Note: the PDK is modified. The flow below ran on IHP SG13G2 with a modified .lib file, in which the cells' delays, pin capacitances and power were randomly rescaled. The results are therefore not those of the original IHP SG13G2. The other PDK files (.lef, .gds, wire RC) are unchanged.

[src/rtl/cpu_clk_pkg.sv]
// Shared definitions for the CPU clock-enable controller.
//   state_e           : controller states (HALT, RUN, STEP, SWITCH)
//   *_DEF             : default T-cycle dividers and speed-switch stall length
//   CNT_W / STALL_W   : widths of the prescaler and stall counters
//   is_active()       : true in the states where the CPU is being clocked
package cpu_clk_pkg;

  typedef enum logic [1:0] {
    ST_HALT   = 2'd0,
    ST_RUN    = 2'd1,
    ST_STEP   = 2'd2,
    ST_SWITCH = 2'd3
  } state_e;

  localparam int DIV_NORMAL_DEF   = 24;
  localparam int DIV_DOUBLE_DEF   = 12;
  localparam int SWITCH_STALL_DEF = 8;

  localparam int CNT_W   = 8;
  localparam int STALL_W = 8;

  function automatic logic is_active(input state_e s);
    return (s == ST_RUN) || (s == ST_STEP);
  endfunction

endpackage

[src/rtl/clk_prescaler.sv]
// Prescaler producing a one-clk tick every `limit` clk cycles.
//   clk   : system clock (rising edge)
//   rst_n : asynchronous active-low reset
//   en    : count enable; tick can only fire while en is high
//   clr   : synchronous clear, holds the count at 0
//   limit : divide ratio (cycles per tick), sampled every cycle
//   tick  : combinational, high when the count sits at limit-1 and en is high
module clk_prescaler
  import cpu_clk_pkg::*;
(
  input  logic             clk,
  input  logic             rst_n,
  input  logic             en,
  input  logic             clr,
  input  logic [CNT_W-1:0] limit,
  output logic             tick
);

  logic [CNT_W-1:0] cnt;
  logic             at_end;

  assign at_end = (cnt == (limit - CNT_W'(1)));
  assign tick   = en && at_end;

  always_ff @(posedge clk or negedge rst_n) begin
    if (!rst_n) begin
      cnt <= '0;
    end else if (clr) begin
      cnt <= '0;
    end else if (en) begin
      cnt <= at_end ? '0 : cnt + CNT_W'(1);
    end
  end

endmodule

[src/rtl/cpu_clk_ctrl.sv]
// CPU clock-enable controller. Generates T-cycle and M-cycle enables from the
// 100 MHz system clock (no derived clocks), supports free-run, single M-cycle
// stepping and a stalled normal/double speed switch.
//   clk, rst_n    : system clock, asynchronous active-low reset
//   run_req       : level, free-run the CPU while high
//   step_req      : one-clk pulse, run one M-cycle from HALT
//   speed_sw_req  : one-clk pulse, request a speed toggle
//   t_en, m_en    : one-clk T-cycle / M-cycle enables
//   t_phase       : T-cycle index within the M-cycle
//   double_speed  : current speed mode
//   running       : state is RUN or STEP
//   sw_busy       : state is SWITCH
//   step_done     : one-clk pulse on the M-cycle that ends a STEP
//   state         : current FSM state, for observation
// Inputs carry no handshake: run_req is sampled as a level every clk, the two
// request pulses are sampled for exactly the clk in which they are high.
module cpu_clk_ctrl
  import cpu_clk_pkg::*;
#(
  parameter int DIV_NORMAL   = DIV_NORMAL_DEF,
  parameter int DIV_DOUBLE   = DIV_DOUBLE_DEF,
  parameter int SWITCH_STALL = SWITCH_STALL_DEF
) (
  input  logic       clk,
  input  logic       rst_n,
  input  logic       run_req,
  input  logic       step_req,
  input  logic       speed_sw_req,
  output logic       t_en,
  output logic       m_en,
  output logic [1:0] t_phase,
  output logic       double_speed,
  output logic       running,
  output logic       sw_busy,
  output logic       step_done,
  output state_e     state
);

  logic               sw_pend;
  logic [STALL_W-1:0] stall;
  logic [CNT_W-1:0]   limit;
  logic               active;

  // Speed change only takes effect when leaving SWITCH, where the prescaler
  // is held cleared, so the divider never changes mid T-cycle.
  assign limit  = double_speed ? CNT_W'(DIV_DOUBLE) : CNT_W'(DIV_NORMAL);
  assign active = is_active(state);

  clk_prescaler u_prescaler (
    .clk   (clk),
    .rst_n (rst_n),
    .en    (active),
    .clr   (!active),
    .limit (limit),
    .tick  (t_en)
  );

  assign m_en      = t_en && (t_phase == 2'd3);
  assign step_done = m_en && (state == ST_STEP);
  assign running   = active;
  assign sw_busy   = (state == ST_SWITCH);

  always_ff @(posedge clk or negedge rst_n) begin
    if (!rst_n) begin
      state        <= ST_HALT;
      t_phase      <= 2'd0;
      stall        <= '0;
      sw_pend      <= 1'b0;
      double_speed <= 1'b0;
    end else begin
      if (t_en) begin
        t_phase <= t_phase + 2'd1;
      end

      // Requests arriving outside SWITCH are remembered until the switch runs.
      if (speed_sw_req && (state != ST_SWITCH)) begin
        sw_pend <= 1'b1;
      end

      case (state)
        ST_HALT: begin
          if (sw_pend || speed_sw_req) begin
            state <= ST_SWITCH;
          end else if (run_req) begin
            state <= ST_RUN;
          end else if (step_req) begin
            state <= ST_STEP;
          end
        end

        // Leave RUN only on an M-cycle boundary; a pending switch passes
        // through HALT first, which then moves on to SWITCH.
        ST_RUN: begin
          if (m_en && (sw_pend || !run_req)) begin
            state <= ST_HALT;
          end
        end

        ST_STEP: begin
          if (m_en) begin
            state <= ST_HALT;
          end
        end

        ST_SWITCH: begin
          if (stall == STALL_W'(SWITCH_STALL - 1)) begin
            stall        <= '0;
            double_speed <= !double_speed;
            sw_pend      <= 1'b0;
            state        <= ST_HALT;
          end else begin
            stall <= stall + STALL_W'(1);
          end
        end

        default: begin
          state <= ST_HALT;
        end
      endcase
    end
  end

endmodule
[config.mk]
export PLATFORM = ihp-sg13g2
export DESIGN_NAME = cpu_clk_ctrl
export DESIGN_NICKNAME = d
export VERILOG_FILES = /design/src/rtl/cpu_clk_pkg.sv /design/src/rtl/clk_prescaler.sv /design/src/rtl/cpu_clk_ctrl.sv
export SDC_FILE = /design/constraint.sdc
export NUM_CORES = 1
export LEC_CHECK = 0
export ABC_AREA = 1
export BUFFER_PORTS_ARGS = -buffer_cell sg13g2_buf_4
export CAP_MARGIN = 10
export CELL_PAD_IN_SITES_DETAIL_PLACEMENT = 0
export CELL_PAD_IN_SITES_GLOBAL_PLACEMENT = 1
export CORE_MARGIN = 22
export CORE_UTILIZATION = 48
export CTS_CLUSTER_DIAMETER = 50
export DETAILED_ROUTE_END_ITERATION = 8
export LIB_FILES = /design/modified/sg13g2_stdcell_typ_1p20V_25C.lib
export PLACE_DENSITY_LB_ADDON = 0.1
export SLEW_MARGIN = 10
export SYNTH_ARGS = -nofsm -noshare
export SYNTH_HDL_FRONTEND = slang
export SYNTH_SLANG_ARGS = --single-unit
[constraint.sdc]
create_clock -name clk -period 3.3 [get_ports clk]
set_input_delay 0.33 -clock clk [delete_from_list [all_inputs] [get_ports clk]]
set_output_delay 0.33 -clock clk [all_outputs]
set_load 0.02 [all_outputs]
[ihp-sg13g2_excerpts/config.mk]
# Excerpt of ihp-sg13g2/config.mk
# A value set with ?= is a default, which the design's own settings replace.
export DONT_USE_CELLS += \
sg13g2_lgcp_1 \
sg13g2_sighold \
sg13g2_slgcp_1 \
sg13g2_dfrbp_2
export CORE_MARGIN ?= 17.5
export PLACE_DENSITY ?= 0.65
export MIN_ROUTING_LAYER    ?= Metal2
export MAX_ROUTING_LAYER    ?= Metal5
[ihp-sg13g2_excerpts/tech.lef]
# Excerpt of ihp-sg13g2/lef/sg13g2_tech.lef
LAYER Metal2
  TYPE ROUTING ;
  DIRECTION VERTICAL ;
  PITCH 0.48 ;
  WIDTH 0.20 ;
END Metal2
LAYER Metal3
  TYPE ROUTING ;
  DIRECTION HORIZONTAL ;
  PITCH 0.42 ;
  WIDTH 0.20 ;
END Metal3
LAYER Metal4
  TYPE ROUTING ;
  DIRECTION VERTICAL ;
  PITCH 0.48 ;
  WIDTH 0.20 ;
END Metal4
LAYER Metal5
  TYPE ROUTING ;
  DIRECTION HORIZONTAL ;
  PITCH 0.42 ;
  WIDTH 0.20 ;
END Metal5
# Excerpt of ihp-sg13g2/lef/sg13g2_stdcell.lef
SITE CoreSite
  CLASS CORE ;
  SIZE 0.48 BY 3.78 ;
END CoreSite
[ihp-sg13g2_excerpts/setRC.tcl]
# Excerpt of ihp-sg13g2/setRC.tcl
# kohm/um and pF/um, for estimates until the routed wires are extracted.
set_layer_rc -layer Metal2 -resistance 2.53519E-03 -capacitance 1.69121E-04
set_layer_rc -layer Metal3 -resistance 1.54329E-03 -capacitance 1.82832E-04
set_layer_rc -layer Metal4 -resistance 6.31424E-04 -capacitance 1.66454E-04
set_layer_rc -layer Metal5 -resistance 6.84051E-04 -capacitance 8.57431E-05
set_wire_rc -signal -resistance 2.07259E-03 -capacitance 1.73072E-04
set_wire_rc -clock -resistance 2.48603E-03 -capacitance 1.44812E-04
[ihp-sg13g2_excerpts/modified/cells.lib]
/* modified .lib: these are not the original PDK's values */
/* Excerpt of the modified library that the flow read. Cells: for some kinds of gate, the type with
   the most instances after synthesis of the first run. It also covers part of the worst setup path
   after layout of the first run. Delay tables are given for some arcs of that path, cut to the rows
   and columns near its slews and loads. Further tables are examples, with their first few index
   points only. Everything else is left out. */
/* /design/modified/sg13g2_stdcell_typ_1p20V_25C.lib (modified) */
library (sg13g2_stdcell_typ_1p20V_25C) {
  delay_model : table_lookup;
  capacitive_load_unit (1,pf);
  leakage_power_unit : "1pW";
  time_unit : "1ns";
  voltage_unit : "1V";
  nom_voltage : 1.2;
  power_lut_template (POWER_7x7ds1) {
    variable_1 : input_transition_time;
    variable_2 : total_output_net_capacitance;
  }
  lu_table_template (TIMING_DELAY_7x7ds1) {
    variable_1 : input_net_transition;
    variable_2 : total_output_net_capacitance;
  }
  power_lut_template (passive_POWER_7x1ds1) {
    variable_1 : input_transition_time;
  }
  cell (sg13g2_a21oi_1) {
    area : 9.072;
    cell_leakage_power : 152.254;
    pin (Y) {
      direction : "output";
      function : "!((A1*A2)+B1)";
      max_capacitance : 0.3;
      timing () {
        related_pin : "A1";
        timing_sense : negative_unate;
        timing_type : combinational;
        cell_rise (TIMING_DELAY_7x7ds1) {
          index_1 ("0.0186, 0.0966");
          index_2 ("0.001, 0.0234");
          values ( \
            "0.0473793, 0.18049", \
            "0.0733743, 0.213274" \
          );
        }
      }
    }
    pin (A1) {
      direction : "input";
      capacitance : 0.00412907;
    }
    pin (A2) {
      direction : "input";
      capacitance : 0.0041778;
    }
    pin (B1) {
      direction : "input";
      capacitance : 0.00394326;
    }
  }
  cell (sg13g2_and2_1) {
    area : 9.072;
    cell_leakage_power : 275.22;
    pin (X) {
      direction : "output";
      function : "(A*B)";
      max_capacitance : 0.3;
      timing () {
        related_pin : "A";
        timing_sense : positive_unate;
        timing_type : combinational;
        cell_rise (TIMING_DELAY_7x7ds1) {
          index_1 ("0.0186, 0.0966, 0.174");
          index_2 ("0.001, 0.0234");
          values ( \
            "0.0948054, 0.193167", \
            "0.140837, 0.24059", \
            "0.171044, 0.271979" \
          );
        }
      }
    }
    pin (A) {
      direction : "input";
      capacitance : 0.00335618;
    }
    pin (B) {
      direction : "input";
      capacitance : 0.00334768;
    }
  }
  cell (sg13g2_buf_4) {
    area : 14.5152;
    pin (X) {
      direction : "output";
      function : "A";
      max_capacitance : 1.2;
      timing () {
        related_pin : "A";
        timing_sense : positive_unate;
        timing_type : combinational;
        cell_rise (TIMING_DELAY_7x7ds1) {
          index_1 ("0.0186, 0.0966, 0.174");
          index_2 ("0.001, 0.0936");
          values ( \
            "0.0928301, 0.191878", \
            "0.147456, 0.248054", \
            "0.18611, 0.289948" \
          );
        }
      }
    }
    pin (A) {
      direction : "input";
      capacitance : 0.00462769;
    }
  }
  cell (sg13g2_dfrbpq_1) {
    area : 48.9888;
    cell_leakage_power : 658.566;
    pin (Q) {
      direction : "output";
      function : "IQ";
      max_capacitance : 0.3;
      timing () {
        related_pin : "CLK";
        timing_sense : non_unate;
        timing_type : rising_edge;
        cell_rise (TIMING_DELAY_7x7ds1) {
          index_1 ("0.0966, 0.174");
          index_2 ("0.001, 0.0234, 0.039");
          values ( \
            "0.221027, 0.29606, 0.345573", \
            "0.250289, 0.325185, 0.374685" \
          );
        }
      }
    }
    pin (CLK) {
      direction : "input";
      capacitance : 0.00332362;
      internal_power () {
        rise_power (passive_POWER_7x1ds1) {
          index_1 ("0.0186, 0.0966");
          values ( \
            "0.010384, 0.0100209" \
          );
        }
      }
    }
    pin (D) {
      direction : "input";
      capacitance : 0.00170354;
    }
    pin (RESET_B) {
      direction : "input";
      capacitance : 0.00610399;
    }
    ff (IQ,IQN) {
      clear : "RESET_B'";
      clocked_on : "CLK";
      next_state : "D";
    }
  }
  cell (sg13g2_inv_1) {
    area : 5.4432;
    cell_leakage_power : 68.0435;
    pin (Y) {
      direction : "output";
      function : "!(A)";
      max_capacitance : 0.3;
      internal_power () {
        related_pin : "A";
        rise_power (POWER_7x7ds1) {
          index_1 ("0.0186, 0.0966, 0.174");
          index_2 ("0.001, 0.0234");
          values ( \
            "0.00206498, 0.00265544", \
            "0.00206437, 0.00232676", \
            "0.0023139, 0.002251" \
          );
        }
      }
    }
    pin (A) {
      direction : "input";
      capacitance : 0.00301082;
    }
  }
  cell (sg13g2_inv_2) {
    area : 7.2576;
    pin (Y) {
      direction : "output";
      function : "!(A)";
      max_capacitance : 0.6;
      timing () {
        related_pin : "A";
        timing_sense : negative_unate;
        timing_type : combinational;
        cell_rise (TIMING_DELAY_7x7ds1) {
          index_1 ("0.0186, 0.0966");
          index_2 ("0.001, 0.0468");
          values ( \
            "0.0268227, 0.126453", \
            "0.0504952, 0.190074" \
          );
        }
      }
    }
    pin (A) {
      direction : "input";
      capacitance : 0.00595862;
    }
  }
  cell (sg13g2_nand2_1) {
    area : 7.2576;
    cell_leakage_power : 109.682;
    pin (Y) {
      direction : "output";
      function : "!(A*B)";
      max_capacitance : 0.3;
    }
    pin (A) {
      direction : "input";
      capacitance : 0.00406916;
    }
    pin (B) {
      direction : "input";
      capacitance : 0.00419915;
    }
  }
  cell (sg13g2_nand2_2) {
    area : 10.8864;
    pin (Y) {
      direction : "output";
      function : "!(A*B)";
      max_capacitance : 0.6;
      timing () {
        related_pin : "B";
        timing_sense : negative_unate;
        timing_type : combinational;
        cell_fall (TIMING_DELAY_7x7ds1) {
          index_1 ("0.0186, 0.0966");
          index_2 ("0.001, 0.0468");
          values ( \
            "0.0479619, 0.190455", \
            "0.0820184, 0.243319" \
          );
        }
      }
    }
    pin (A) {
      direction : "input";
      capacitance : 0.00788418;
    }
    pin (B) {
      direction : "input";
      capacitance : 0.00805551;
    }
  }
  cell (sg13g2_nor2_1) {
    area : 7.2576;
    cell_leakage_power : 160.042;
    pin (Y) {
      direction : "output";
      function : "!(A+B)";
      max_capacitance : 0.3;
      timing () {
        related_pin : "B";
        timing_sense : negative_unate;
        timing_type : combinational;
        cell_rise (TIMING_DELAY_7x7ds1) {
          index_1 ("0.0186, 0.0966, 0.174");
          index_2 ("0.001, 0.0234");
          values ( \
            "0.0357981, 0.169563", \
            "0.0589015, 0.20522", \
            "0.0713809, 0.238813" \
          );
        }
      }
      internal_power () {
        related_pin : "B";
        rise_power (POWER_7x7ds1) {
          index_1 ("0.0186, 0.0966");
          index_2 ("0.001, 0.0234");
          values ( \
            "0.00188939, 0.00224278", \
            "0.00181883, 0.00202853" \
          );
        }
      }
    }
    pin (A) {
      direction : "input";
      capacitance : 0.00346638;
    }
    pin (B) {
      direction : "input";
      capacitance : 0.00332773;
    }
  }
  cell (sg13g2_nor2_2) {
    area : 10.8864;
    pin (Y) {
      direction : "output";
      function : "!(A+B)";
      max_capacitance : 0.3;
      timing () {
        related_pin : "B";
        timing_sense : negative_unate;
        timing_type : combinational;
        cell_fall (TIMING_DELAY_7x7ds1) {
          index_1 ("0.0966, 0.174");
          index_2 ("0.039, 0.0648");
          values ( \
            "0.110534, 0.143363", \
            "0.142919, 0.182166" \
          );
        }
      }
    }
    pin (A) {
      direction : "input";
      capacitance : 0.00661578;
    }
    pin (B) {
      direction : "input";
      capacitance : 0.00638892;
    }
  }
  cell (sg13g2_o21ai_1) {
    area : 9.072;
    cell_leakage_power : 119.042;
    pin (Y) {
      direction : "output";
      function : "!((A1+A2)*B1)";
      max_capacitance : 0.3;
      timing () {
        related_pin : "A1";
        timing_sense : negative_unate;
        timing_type : combinational;
        cell_rise (TIMING_DELAY_7x7ds1) {
          index_1 ("0.0186, 0.0966, 0.174");
          index_2 ("0.001, 0.0234");
          values ( \
            "0.0634994, 0.212446", \
            "0.0905809, 0.24323", \
            "0.10819, 0.269577" \
          );
        }
      }
    }
    pin (A1) {
      direction : "input";
      capacitance : 0.00360756;
    }
    pin (A2) {
      direction : "input";
      capacitance : 0.00357444;
    }
    pin (B1) {
      direction : "input";
      capacitance : 0.0034343;
    }
  }
  cell (sg13g2_xnor2_1) {
    area : 14.5152;
    cell_leakage_power : 183.081;
    pin (Y) {
      direction : "output";
      function : "!(A^B)";
      max_capacitance : 0.3;
      timing () {
        related_pin : "A";
        timing_sense : non_unate;
        timing_type : combinational;
        cell_rise (TIMING_DELAY_7x7ds1) {
          index_1 ("0.0186, 0.0966, 0.174");
          index_2 ("0.001, 0.0234, 0.039");
          values ( \
            "0.0587478, 0.201328, 0.298455", \
            "0.0884928, 0.23607, 0.333589", \
            "0.106971, 0.266076, 0.364438" \
          );
        }
      }
    }
    pin (A) {
      direction : "input";
      capacitance : 0.00758942;
    }
    pin (B) {
      direction : "input";
      capacitance : 0.00686922;
    }
  }
}
(results with the modified .lib)
# Use of the excerpt's cells after synthesis of the first run
# cell_type n total_area_um2
set synth_cell_usage {}
lappend synth_cell_usage {nor2_1 25 181.4}
lappend synth_cell_usage {dfrbpq_1 22 1077.8}
lappend synth_cell_usage {inv_1 16 87.1}
lappend synth_cell_usage {a21oi_1 8 72.6}
lappend synth_cell_usage {xnor2_1 6 87.1}
lappend synth_cell_usage {nand2_1 6 43.5}
lappend synth_cell_usage {inv_2 4 29.0}
lappend synth_cell_usage {nand2_2 3 32.7}
lappend synth_cell_usage {nor2_2 2 21.8}
lappend synth_cell_usage {and2_1 2 18.1}
lappend synth_cell_usage {o21ai_1 2 18.1}
lappend synth_cell_usage {{types not in the excerpt (9)} 34 346.6}
lappend synth_cell_usage {total 130 2015.8}

# Worst setup path after layout of the first run, arc by arc
# With extracted wires. A load is pins plus wire; the timer also models wire resistance, so a delay can differ from the table's value at that load.
dict set report layout_launch {
  path_type {register to output}
  launch_clock_arrival_ns 0.2895
}
# cell_type arc edge_in_out wire_delay_in_ns input_slew_ns output_load_pF cell_delay_ns t_out_ns
set layout_arcs {}
lappend layout_arcs {dfrbpq_1 {CLK -> Q} {rise -> rise} 0.0000 0.0982 0.0266 0.3068 0.5963}
lappend layout_arcs {inv_2 {A -> Y} {rise -> fall} 0.0001 0.1298 0.0162 0.1034 0.6998}
lappend layout_arcs {nor2_1 {B -> Y} {fall -> rise} 0.0001 0.0732 0.0143 0.1363 0.8362}
lappend layout_arcs {nor2_2 {B -> Y} {rise -> fall} 0.0001 0.1384 0.0393 0.1282 0.9646}
lappend layout_arcs {inv_2 {A -> Y} {fall -> rise} 0.0004 0.0891 0.0197 0.1035 1.0685}
lappend layout_arcs {nand2_2 {B -> Y} {rise -> fall} 0.0002 0.0864 0.0187 0.1390 1.2077}
lappend layout_arcs {nor2b_2 {A -> Y} {fall -> rise} 0.0002 0.1102 0.0134 0.0960 1.3039}
lappend layout_arcs {and2_1 {A -> X} {rise -> rise} 0.0001 0.0844 0.0062 0.1568 1.4608}
lappend layout_arcs {buf_4 {A -> X} {rise -> rise} 0.0001 0.0571 0.0234 0.1437 1.6046}
dict set report layout_path_end {
  t_arrival_ns 1.6050
  t_required_ns 2.9700
  slack_ns 1.3650
}

(results with the modified .lib)
==> results of run 1 <==
[metal layers]
layer	share of wire [%]	routed length [um]	vias to the layer above
Metal1	-	-	470
Metal2	55	1730	371
Metal3	45	1410	2
Metal4	0.22	7	0
Metal5	0	0	-
[synthesized netlist by cell type]
master and instances:
nor2_2 2, nor3_1 17, nor2b_2 2, dfrbpq_1 22
nor2_1 25, nor4_1 1, nor3_2 3, inv_2 4
nand2_1 6, nand3_1 1, nand2_2 3, nor2b_1 7
nand2b_1 1, xnor2_1 6, inv_1 16, xor2_1 1
and2_1 2, a21oi_1 8, inv_4 1, o21ai_1 2
[worst min-delay path, stage by stage]
cell and delay, ps:
buf_4 80, a21oi_1 80, nor2_1 40
[metrics by stage]
| step | instance area (um^2) | hold WS, ps | utilization [%] | instances |
|---|---|---|---|---|
| global route | 2300 | 249 | 59.0 | 153 |
| floorplan | 2020 | 300 | - | 130 |
| CTS | 2300 | 251 | 59.0 | 153 |
| global placement | 2230 | 319 | 57.4 | 146 |
| finish | 2300 | 259 | 59.0 | 153 |
| detailed placement | 2230 | 323 | 57.4 | 146 |
[state kept, by name (all words and copies together), names as in the netlist]
signal / cells
double_speed: 1
stall: 8
state: 2
sw_pend: 1
t_phase: 2
u_prescaler.cnt: 8
[path summary, 6_finish.rpt]
path | startpoint | to | slack [ps] | cells after the start
worst max-delay path | state[1] | step_done | 1370 | 8
worst min-delay path | speed_sw_req | sw_pend | 260 | 3
worst max register to register | state[1] | stall[7] | 1940 | 5
worst min register to register | u_prescaler.cnt[0] | u_prescaler.cnt[0] | 350 | 1
max in group asynchronous | rst_n | u_prescaler.cnt[5] | 2130 | 3
min in group asynchronous | rst_n | stall[0] | 320 | 1
[cell families (layout without fill, tap and decap cells)]
family | count (synthesis) | after routing | share of synthesized area [%]
XOR/XNOR | 7 | 7 | 5.04
flip-flops | 22 | 22 | 53.5
AO/OA/AOI/OAI | 10 | 10 | 4.50
buffers and inverters | 21 | 44 | 6.30
AND/OR/NAND/NOR | 70 | 70 | 30.7
[area by class of cell]
cell class	count	area, um^2	area share [%]
clock buffer	7	63.5	2.76
timing repair buffer	16	218	9.48
inverter	21	127	5.53
sequential	22	1080	46.9
multi-input combinational	87	811	35.3
[power groups by stage]
stage	sequential (W)	clock, W	combinational, W
2_1_floorplan	0.000471	0	0.000168
3_3_place_gp	0.000466	0	0.000268
3_5_place_dp	0.000468	0	0.000271
4_1_cts	0.000458	0.000126	0.000273
5_1_grt	0.000463	0.000136	0.000300
6_report	0.000458	0.000124	0.000267
==> results by group, run 1 <==
Worst setup path
  – CP top delay family: simple AND/OR/NAND/NOR gates
  – Max stage delay on crit path: 310 ps
  – CP max FO: 7
  – Worst Path Buf+Inv: 3
  – Worst Path Required: 2970 ps
  – Crit end category: primary output
  – Worst path slowest cell: dfrbpq_1
  – WS Path Type: reg -> out
  – CP cell instances: inv_2 -> nor2_1 -> nor2_2 -> inv_2 -> nand2_2 -> nor2b_2 -> and2_1 -> buf_4
  – CP arrival: 1600 ps
  – Critical path startpoint category: flop
  – Most used cell, CP: inv_2

Timing
  – Worst-Margin Slew: 342 ps
  – Max-fanout violation count: 0
  – Post-route setup TNS: 0 ps
  – Final worst slack: 1370 ps
  – # setup viols final: 0
  – FMAX: 517 MHz
  – Final Hold Violating Endpoints: 0
  – Slew Limit Headroom: 86.4%
  – Max-slew violations: 0
  – RSZ-0062 raised after global routing: no
  – Ratio of final minimum period to clock period: 58.6%
  – Crit path time final: 1930 ps
  – Worst Skew: 4.49 ps

CTS
  – TritonCTS clock tree: built
  – H-tree depth: 2
  – Post-CTS Setup Bufs: 0
  – Clock transition at path regs: 100 ps
  – Clock Tree Root: buf_2
  – Num CTS Buffers: 5
  – Clock sink count: 22
  – CTS max path bufs: 2
  – CTS resizes: 0
  – Clock latency on the worst-skew pair: 290 ps
  – Hold buffer count at CTS: 0

Global routing
  – Metal2 Use GR: 10.1%
  – Pin count of the biggest net entering global routing: 9
  – Gr busiest metal: Metal2
  – GRT overflow: 0
  – Metal3 GRT Util: 6.65%
  – Vias in the first global route: 870
  – Global-route wire length before repair: 5360 um
  – GR Util Metal4: 0%
  – Gr usage total: 4.09%
  – Initial antenna violation count: 0

Logic synthesis
  – Syn. warnings: 1
  – Mean post-synth cell area: 15.5 um^2
  – Post-synth top area share: 53.5%
  – Top post-synthesis cells by area: dfrbpq_1 53%, nor2_1 9.0%, nor3_1 7.7%
  – Seq/Total Area, Yosys: 53.5%
  – Yosys reg bits: 22
  – Post-Syn Nets: 135
  – Synth cell types: 20
  – Yosys top cell by area: dfrbpq_1
  – Post-synthesis cell area: 0.00202 mm^2
  – Cells after Synth: 130

Detailed routing
  – DRC: 0
  – Drt wl/cell: 20.5 um
  – TritonRoute pass-1 iters: 4
  – Post-Route WL: 3140 um
  – Via-per-instance ratio: 5.51
  – Vias: 843
  – Post-route ant nets: 0
  – Starting DRT DRC Count: 18

Pwr
  – Pleak: 198 nW
  – Sw power: 0.000262 W
  – Clock Power Share: 14.6%
  – PD cells: 370 mW/mm^2
  – Sequential share of power: 54.0%
  – Switch share: 30.8%
  – Worst vdd ir: 0.00199 V
  – Gate power share: 31.5%
  – Design Power: 0.000850 W
  – Internal power: 0.000588 W

Placement
  – Post-DP HPWL: 2470 um
  – Gpl congestion: 0.504
  – Pre-CTS setup slack: 1730 ps
  – Port bufs: 14

Final layout
  – Fill count: 217
  – Commonest non-fill, non-tap cell in the layout: nor2_1
  – Diodes inserted: 0
  – Share of layout cells above drive strength 1: 23.5%
  – Most frequent cells in the layout: 25 x nor2_1, 22 x dfrbpq_1, 17 x nor3_1, 16 x inv_1, 14 x buf_4
  – NumNets Final: 158
  – Layout area overhead: 14.0%

Worst hold path
  – Hold Path Class: in -> reg

Floorplanning
  – I/O pin total: 15
  – Core area: 0.00389 mm^2
  – N_taps: 0
  – Initial core utilization: 51.8%
  – Die area: 0.0118 mm^2
  – Row count: 16
  – Die Y-Extent: 109 um
  – DIE WIDTH: 109 um

Flow run
  – Max-cap violations: 0

Run status
  – Outcome: completed
Note: power is estimated with default switching activity, not from simulation.
==> run 2: changes to the inputs <==
--- a/config.mk
+++ b/config.mk
@@ -5,13 +5,13 @@
 export SDC_FILE = /design/constraint.sdc
 export NUM_CORES = 1
 export LEC_CHECK = 0
-export ABC_AREA = 1
+export ABC_AREA = 0
 export BUFFER_PORTS_ARGS = -buffer_cell sg13g2_buf_4
 export CAP_MARGIN = 10
 export CELL_PAD_IN_SITES_DETAIL_PLACEMENT = 0
 export CELL_PAD_IN_SITES_GLOBAL_PLACEMENT = 1
 export CORE_MARGIN = 22
-export CORE_UTILIZATION = 48
+export CORE_UTILIZATION = 41
 export CTS_CLUSTER_DIAMETER = 50
 export DETAILED_ROUTE_END_ITERATION = 8
 export LIB_FILES = /design/modified/sg13g2_stdcell_typ_1p20V_25C.lib
==> constraint.sdc (replaced) <==
create_clock -name clk -period 1.6 [get_ports clk]
set_input_delay 0.16 -clock clk [delete_from_list [all_inputs] [get_ports clk]]
set_output_delay 0.16 -clock clk [all_outputs]
set_load 0.02 [all_outputs]
(results with the modified .lib)
==> run 2 against run 1 <==
  * Setup slack got worse by 1300 ps
  * Critical path depth shrank 3
  * Flip-flop and latch count unchanged
  * Combinational power rose by 96%
  * Count of clock-buffer cells in the layout stayed put
  * Final area is 1.1% higher
  * Highest routed layer is now Metal3
  * First-iteration DRC count up 110%
==> results by group, run 2 <==
Logic synthesis
  – Top post-synthesis cells by area: dfrbpq_1 56%, xnor2_1 6.8%, xor2_1 6.8%
  – Post-synthesis cell area: 0.00193 mm^2 (-4.1%)
  – Synth cell types: 24 (+20%)
  – Commonest cells in the netlist: 22 x dfrbpq_1, 9 x nor2_1, 9 x xnor2_1, 9 x xor2_1
  – Cell with the most instances after synthesis: dfrbpq_1
  – Seq/Total Area, Yosys: 55.8% (+2.3 points)
  – Post-synth top area share: 55.8% (+2.3 points)
  – Mean post-synth cell area: 18.8 um^2 (+21%)
  – Post-Syn Nets: 108 (-20%)
  – Yosys top cell by area: dfrbpq_1
  – Yosys reg bits: 22 (unchanged)
  – Cells after Synth: 103 (-21%)
  – Syn. warnings: 1 (unchanged)
  – Prevailing post-synth register cell: dfrbpq_1

Placement
  – Gpl congestion: 0.478 (-5.2%)
  – # placed instances: 125 (-14%)
  – Placed Area: 0.00219 mm^2 (-1.8%)
  – Port bufs: 14 (unchanged)
  – Post-DP HPWL: 2340 um (-5.0%)

Detailed routing
  – DRC: 0 (unchanged)
  – Post-route ant nets: 0 (unchanged)
  – Post-Route WL: 3030 um (-3.8%)
  – Starting DRT DRC Count: 38 (+20)
  – Drt wl/cell: 22.1 um (+7.5%)
  – Vias: 779 (-7.6%)
  – Via-per-instance ratio: 5.69 (+3.2%)
  – TritonRoute pass-1 iters: 3 (-1)

Timing
  – Worst-Margin Slew: 312 ps (-30.0 ps)
  – WHS: 93.9 ps (-165 ps)
  – Max-fanout violation count: 0 (unchanged)
  – Final Hold Violating Endpoints: 0 (unchanged)
  – Max-slew violations: 0 (unchanged)
  – Slew Limit Headroom: 87.6% (+1.2 points)
  – Post-route setup TNS: 0 ps (unchanged)
  – Crit path time final: 1580 ps
  – Worst Skew: 3.43 ps (-1.06 ps)
  – Ratio of final minimum period to clock period: 99.0%
  – RSZ-0062 raised after global routing: yes
  – # setup viols final: 0 (unchanged)
  – FMAX: 632 MHz

Floorplanning
  – Die Y-Extent: 113 um (+3.5%)
  – Initial core utilization: 44.1% (-7.7 points)
  – Die area: 0.0127 mm^2 (+7.2%)
  – DIE WIDTH: 113 um (+3.5%)
  – I/O pin total: 15 (unchanged)
  – Core area: 0.00438 mm^2 (+13%)
  – Row count: 17 (+1)
  – N_taps: 0 (unchanged)

Worst setup path
  – Crit end category: primary output
  – CP max FO: 5 (-2)
  – WS Path Type: reg -> out
  – Worst Path Required: 1440 ps (-1530 ps)
  – Critical path startpoint category: flop
  – CP arrival: 1420 ps (-180 ps)

Final layout
  – NumNets Final: 142 (-10%)
  – Registers with the most flip-flops: stall x8, u_prescaler.cnt x8
  – Commonest non-fill, non-tap cell in the layout: dfrbpq_1
  – Layout area overhead: 20.2%
  – Share of layout cells above drive strength 1: 24.8% (+1.3 points)
  – Fin cells: 137 (-10%)
  – Diodes inserted: 0 (unchanged)
  – Most frequent cells in the layout: 16 x dfrbpq_1, 13 x buf_4, 13 x buf_1
  – Finished Cell Area: 0.00232 mm^2 (+1.1%)

CTS
  – TritonCTS clock tree: built
  – Clock Tree Root: buf_2
  – Clock latency on the worst-skew pair: 280 ps (about the same)
  – CTS max path bufs: 2 (unchanged)
  – Clock transition at path regs: 90 ps (about the same)
  – Clock sink count: 22 (unchanged)
  – Num CTS Buffers: 5 (unchanged)
  – H-tree depth: 2 (unchanged)

Pwr
  – PD cells: 739 mW/mm^2 (+100%)
  – Pleak: 247 nW (+25%)
  – Worst vdd ir: 0.00568 V (+190%)

Worst hold path
  – Hold Path Class: in -> reg

Global routing
  – GRT overflow: 0 (unchanged)
  – Initial antenna violation count: 0 (unchanged)
  – Pin count of the biggest net entering global routing: 9 (unchanged)
  – Vias in the first global route: 844 (-3.0%)
  – Global-route wire length before repair: 5100 um (-4.7%)
  – Gr usage total: 3.68% (-0.41 points)

Flow run
  – Max-cap violations: 0 (unchanged)

Run status
  – Outcome: completed
==> run 2: cell types whose count changed after synthesis, moves of 4 or more <==
cell,previous run,this run
nor2_1,25,9
nor3_1,17,3
inv_1,16,5
a21oi_1,8,0
xor2_1,1,9
nand3_1,1,6
inv_2,4,0
==> run 2: report_power, final <==
part           total, W  switching [W]  internal [W]
clock network  0.000245       0.000128      0.000117
logic          0.000522       0.000271      0.000251
registers      0.000949      0.0000945      0.000854
==> run 2: kinds of logic (layout without fill, tap and decap cells) <==
| group | count (synthesis) | after routing | share of synthesized area, % |
|---|---|---|---|
| xor gates and xnor gates | 18 | 18 | 13.5 |
| AOI/OAI and AO/OA | 8 | 8 | 4.32 |
| DFF | 22 | 22 | 55.8 |
| and+or+nand+nor | 50 | 50 | 25.0 |
| buffers and inverters | 5 | 39 | 1.41 |
==> run 2: worst max-delay path, stage by stage, from the launching register on <==
cell and delay (ps):
dfrbpq_2 280, nor2b_2 120, a22oi_1 100, nor4_2 180
and4_1 320, buf_8 140
==> run 2: what timing repair did <==
| action | CTS | global route |
|---|---|---|
| pin swaps | 1 | 3 |
| hold endpoints to repair | 0 | 0 |
| endpoints found under the setup margin | 2 | 5 |
| setup buffers | 3 | 3 |
| hold buffers | 0 | 0 |
| resized for setup | 5 | 5 |
==> run 2: per-layer routing <==
metal	track usage, %	routed length, um	share of wire (%)
Metal5	0	0	0
Metal4	0	0	0
Metal3	5.45	1310	43
Metal2	9.84	1720	57
==> run 2: final cells by class <==
| cell class | instances | area (um^2) |
|---|---|---|
| fill | 265 | 2060 |
| sequential | 22 | 1090 |
| multi-input combinational | 76 | 836 |
| timing repair buffer | 27 | 307 |
| clock buffer | 7 | 63.5 |
| inverter | 5 | 27.2 |
==> run 2: per-stage QoR <==
step	power [W]	util, %	setup WS, ps
final	0.00172	53.0	16.8
after global routing	0.00181	53.0	-116
after CTS	0.00172	52.3	4.43
after detailed placement	0.00147	50.1	182
after global placement	0.00147	50.1	217
after floorplan	0.00123	-	33.9
==> run 2: worst paths after layout <==
| path | start | end | slack [ps] | cells after the start |
|---|---|---|---|---|
| worst max-delay path | u_prescaler.cnt[2] | step_done | 20 | 5 |
| worst min-delay path | speed_sw_req | sw_pend | 90 | 3 |
| worst max register to register | u_prescaler.cnt[1] | u_prescaler.cnt[7] | 320 | 4 |
| worst min register to register | stall[7] | stall[7] | 350 | 1 |
| max in group asynchronous | rst_n | u_prescaler.cnt[5] | 1070 | 2 |
| min in group asynchronous | rst_n | stall[5] | 110 | 1 |
==> run 3: changes to the inputs <==
--- a/config.mk
+++ b/config.mk
@@ -11,7 +11,7 @@
 export CELL_PAD_IN_SITES_DETAIL_PLACEMENT = 0
 export CELL_PAD_IN_SITES_GLOBAL_PLACEMENT = 1
 export CORE_MARGIN = 22
-export CORE_UTILIZATION = 41
+export CORE_UTILIZATION = 42
 export CTS_CLUSTER_DIAMETER = 50
 export DETAILED_ROUTE_END_ITERATION = 8
 export LIB_FILES = /design/modified/sg13g2_stdcell_typ_1p20V_25C.lib
@@ -19,4 +19,5 @@
 export SLEW_MARGIN = 10
 export SYNTH_ARGS = -nofsm -noshare
 export SYNTH_HDL_FRONTEND = slang
+export SYNTH_HIERARCHICAL = 1
 export SYNTH_SLANG_ARGS = --single-unit
(results with the modified .lib)
==> run 3 against run 2 <==
  * The run now ends with setup timing unresolved
  * Non-clock buffer count up 19
  * Largest cell class is now multi-input combinational cells
  * Critical path type unchanged
  * Routed wire length grew 33%
  * Final cell count grew 56%
  * Clock power increased by 41%
==> results by group, run 3 <==
Final layout
  – NumNets Final: 218 (+54%)
  – Most frequent cells in the layout: 29 x buf_1, 23 x tielo, 20 x buf_4, 19 x xnor2_1, 17 x dfrbpq_1
  – Diodes inserted: 0 (unchanged)
  – Share of layout cells above drive strength 1: 19.2% (-5.7 points)
  – Commonest non-fill, non-tap cell in the layout: buf_1
  – Layout area overhead: 33.1%
  – Register Area: 0.00109 mm^2 (-0.17%)
  – Core Util, Final: 58.0% (+4.9 points)
  – Area occupied by multi-input gates: 0.00115 mm^2 (+37%)
  – Registers with the most flip-flops: stall x8, u_prescaler/cnt x8
  – Fill count: 303 (+14%)

Logic synthesis
  – Seq/Total Area, Yosys: 46.9% (-8.9 points)
  – Top post-synthesis cells by area: dfrbpq_1 47%, xnor2_1 12%, xor2_1 5.1%
  – Post-synth top area share: 46.9% (-8.9 points)
  – Post-synthesis cell area: 0.00230 mm^2 (+19%)
  – Prevailing post-synth register cell: dfrbpq_1
  – Yosys top cell by area: dfrbpq_1
  – Cells after Synth: 137 (+33%)
  – Commonest cells in the netlist: 22 x dfrbpq_1, 19 x xnor2_1, 11 x inv_1
  – Yosys reg bits: 22 (unchanged)
  – Synth cell types: 29 (+21%)
  – Cell with the most instances after synthesis: dfrbpq_1
  – Mean post-synth cell area: 16.8 um^2 (-11%)
  – Syn. warnings: 4 (+3)

Detailed routing
  – Via-per-instance ratio: 5.19 (-8.8%)
  – Vias: 1110 (+42%)
  – Wire length on Metal3: 1410 um (+7.6%)
  – Starting DRT DRC Count: 42 (+11%)
  – Top Metal Used: Metal4
  – Metal4 WL post-DR: 49 um (+49 um)
  – Post-Route WL: 4030 um (+33%)
  – DRC: 0 (unchanged)
  – WL Metal2: 2580 um (+50%)
  – TritonRoute pass-1 iters: 4 (+1)
  – Drt wl/cell: 18.9 um (-15%)
  – Post-route ant nets: 0 (unchanged)

Timing
  – Ratio of final minimum period to clock period: 119% (+20 points)
  – Max-slew violations: 0 (unchanged)
  – Worst Skew: 7.33 ps (+3.90 ps)
  – Crit path time final: 1900 ps (+315 ps)
  – # setup viols final: 5 (+5)
  – Max-fanout violation count: 0 (unchanged)
  – Worst-Margin Slew: 364 ps (+51.9 ps)
  – FMAX: 527 MHz (-17%)
  – Post-route setup TNS: -1050 ps (-1050 ps)
  – Final worst slack: -298 ps (-315 ps)
  – RSZ-0062 raised after global routing: yes
  – Final Hold Violating Endpoints: 0 (unchanged)
  – Slew Limit Headroom: 85.5% (-2.1 points)

Floorplanning
  – Die Y-Extent: 118 um (+4.7%)
  – Initial core utilization: 43.6% (-0.57 points)
  – DIE WIDTH: 118 um (+4.7%)
  – Die area: 0.0139 mm^2 (+9.6%)
  – Row count: 19 (+2)
  – N_taps: 0 (unchanged)
  – I/O pin total: 15 (unchanged)
  – Core area: 0.00527 mm^2 (+20%)

CTS
  – Num CTS Buffers: 5 (unchanged)
  – Clock latency on the worst-skew pair: 280 ps (about the same)
  – TritonCTS clock tree: built
  – H-tree depth: 2 (unchanged)
  – Clock sink count: 22 (unchanged)
  – Clock transition at path regs: 60 ps (-30 ps)
  – Clock Tree Root: buf_4
  – CTS max path bufs: 2 (unchanged)

Worst setup path
  – Worst Path Required: 1440 ps (about the same)
  – Worst setup path start: u_prescaler/cnt[2]
  – CP max FO: 4 (-1)
  – WS Path Type: reg -> out
  – CP arrival: 1740 ps (+320 ps)
  – Reg2reg start: u_prescaler/cnt[2]
  – Crit end category: primary output
  – Reg2Reg Depth: 10 (+6)
  – Worst reg2reg endpoint: state[1]
  – Critical path startpoint category: flop
  – Reg2reg setup slack: -170 ps (-490 ps)

Global routing
  – GRT overflow: 0 (unchanged)
  – Initial antenna violation count: 0 (unchanged)
  – Gr usage total: 4.38% (+0.70 points)
  – Pin count of the biggest net entering global routing: 9 (unchanged)
  – Vias in the first global route: 1137 (+35%)
  – Global-route wire length before repair: 6680 um (+31%)

Worst hold path
  – Hold path depth: 3 (unchanged)
  – Hold Path Sink: sw_pend
  – Hold Path Class: in -> reg
  – Hold path start: speed_sw_req

Pwr
  – Pleak: 272 nW (+10%)
  – PD cells: 690 mW/mm^2 (-6.6%)
  – Worst vdd ir: 0.00581 V (+2.3%)

Placement
  – Gpl congestion: 0.477 (-0.17%)
  – Post-DP HPWL: 3110 um (+33%)
  – Port bufs: 14 (unchanged)

Run status
  – Failing checks: setup timing
  – Outcome: complete, but fails checks

Flow run
  – Max-cap violations: 0 (unchanged)
## run 3: changes by cell type after synthesis, sizes merged, moves of 3 or more
cell,change
nor2,-6
nand2,+6
nor2b,-3
nand4,+3
nor3,+9
a21oi,+4
nand3,+4
inv,+6
xnor2,+10
## run 3: kinds of logic after synthesis
logic type,Yosys count,share of synthesized area (%)
AND/OR/NAND/NOR,62,26.5
XOR/XNOR,27,17.1
flip-flops,22,46.9
buffers and inverters,12,3.24
AO/OA/AOI/OAI,11,4.82
other,2,0.632
multiplexers,1,0.790
## run 3: layer usage
layer | GRT usage [%] | vias to the layer above
Metal5 | 0 | -
Metal4 | 0 | 0
Metal3 | 5.71 | 15
Metal2 | 12.8 | 483
Metal1 | - | 612
## run 3: final cells by class
| type | count | share of cell area, % |
|---|---|---|
| Tie cell | 26 | 6.17 |
| Sequential cell | 22 | 35.5 |
| Clock buffer | 8 | 3.20 |
| Multi-Input combinational cell | 101 | 37.6 |
| Inverter | 11 | 2.37 |
| Timing Repair Buffer | 46 | 15.1 |
## run 3: worst max path at each step
stage	slack [ps]	end	cells past startpoint
2_1_floorplan	-440	state[0]	9
3_5_place_dp	-40	step_done	9
4_1_cts	-330	step_done	8
6_report	-300	step_done	8
5_1_grt	-440	step_done	8
3_3_place_gp	-20	step_done	8
## run 3: worst max-delay path, cell delays in order (launching register included)
cell and delay (ps):
dfrbpq_2 240, or3_1 140, and3_1 130, o21ai_1 110, and4_1 290, nand3_1 140, buf_4 150, nor3_2 110
buf_8 150
## run 3: through the flow
stage / instances / setup WS [ps] / power [W] / instance area [um^2] / hold slack [ps]
4_1_cts: 213 / -327 / 0.00211 / 3030 / 94.7
2_1_floorplan: 161 / -442 / 0.00140 / 2500 / 271
6_report: 214 / -298 / 0.00211 / 3060 / 99.4
3_5_place_dp: 201 / -42.2 / 0.00173 / 2880 / 326
5_1_grt: 214 / -438 / 0.00222 / 3060 / 91.1
3_3_place_gp: 201 / -17.4 / 0.00171 / 2880 / 319
## run 3: repair_timing
action,CTS,global route
setup buffers,4,1
resized for setup,4,4
hold buffers,0,0
endpoints found under the setup margin,13,14
pin swaps,5,1
## run 3: where the power goes
group / switching, W / internal (W)
Combinational: 0.000456 / 0.000388
Clock: 0.000146 / 0.000198
Sequential: 0.0000651 / 0.000856
Total: 0.000667 / 0.00144
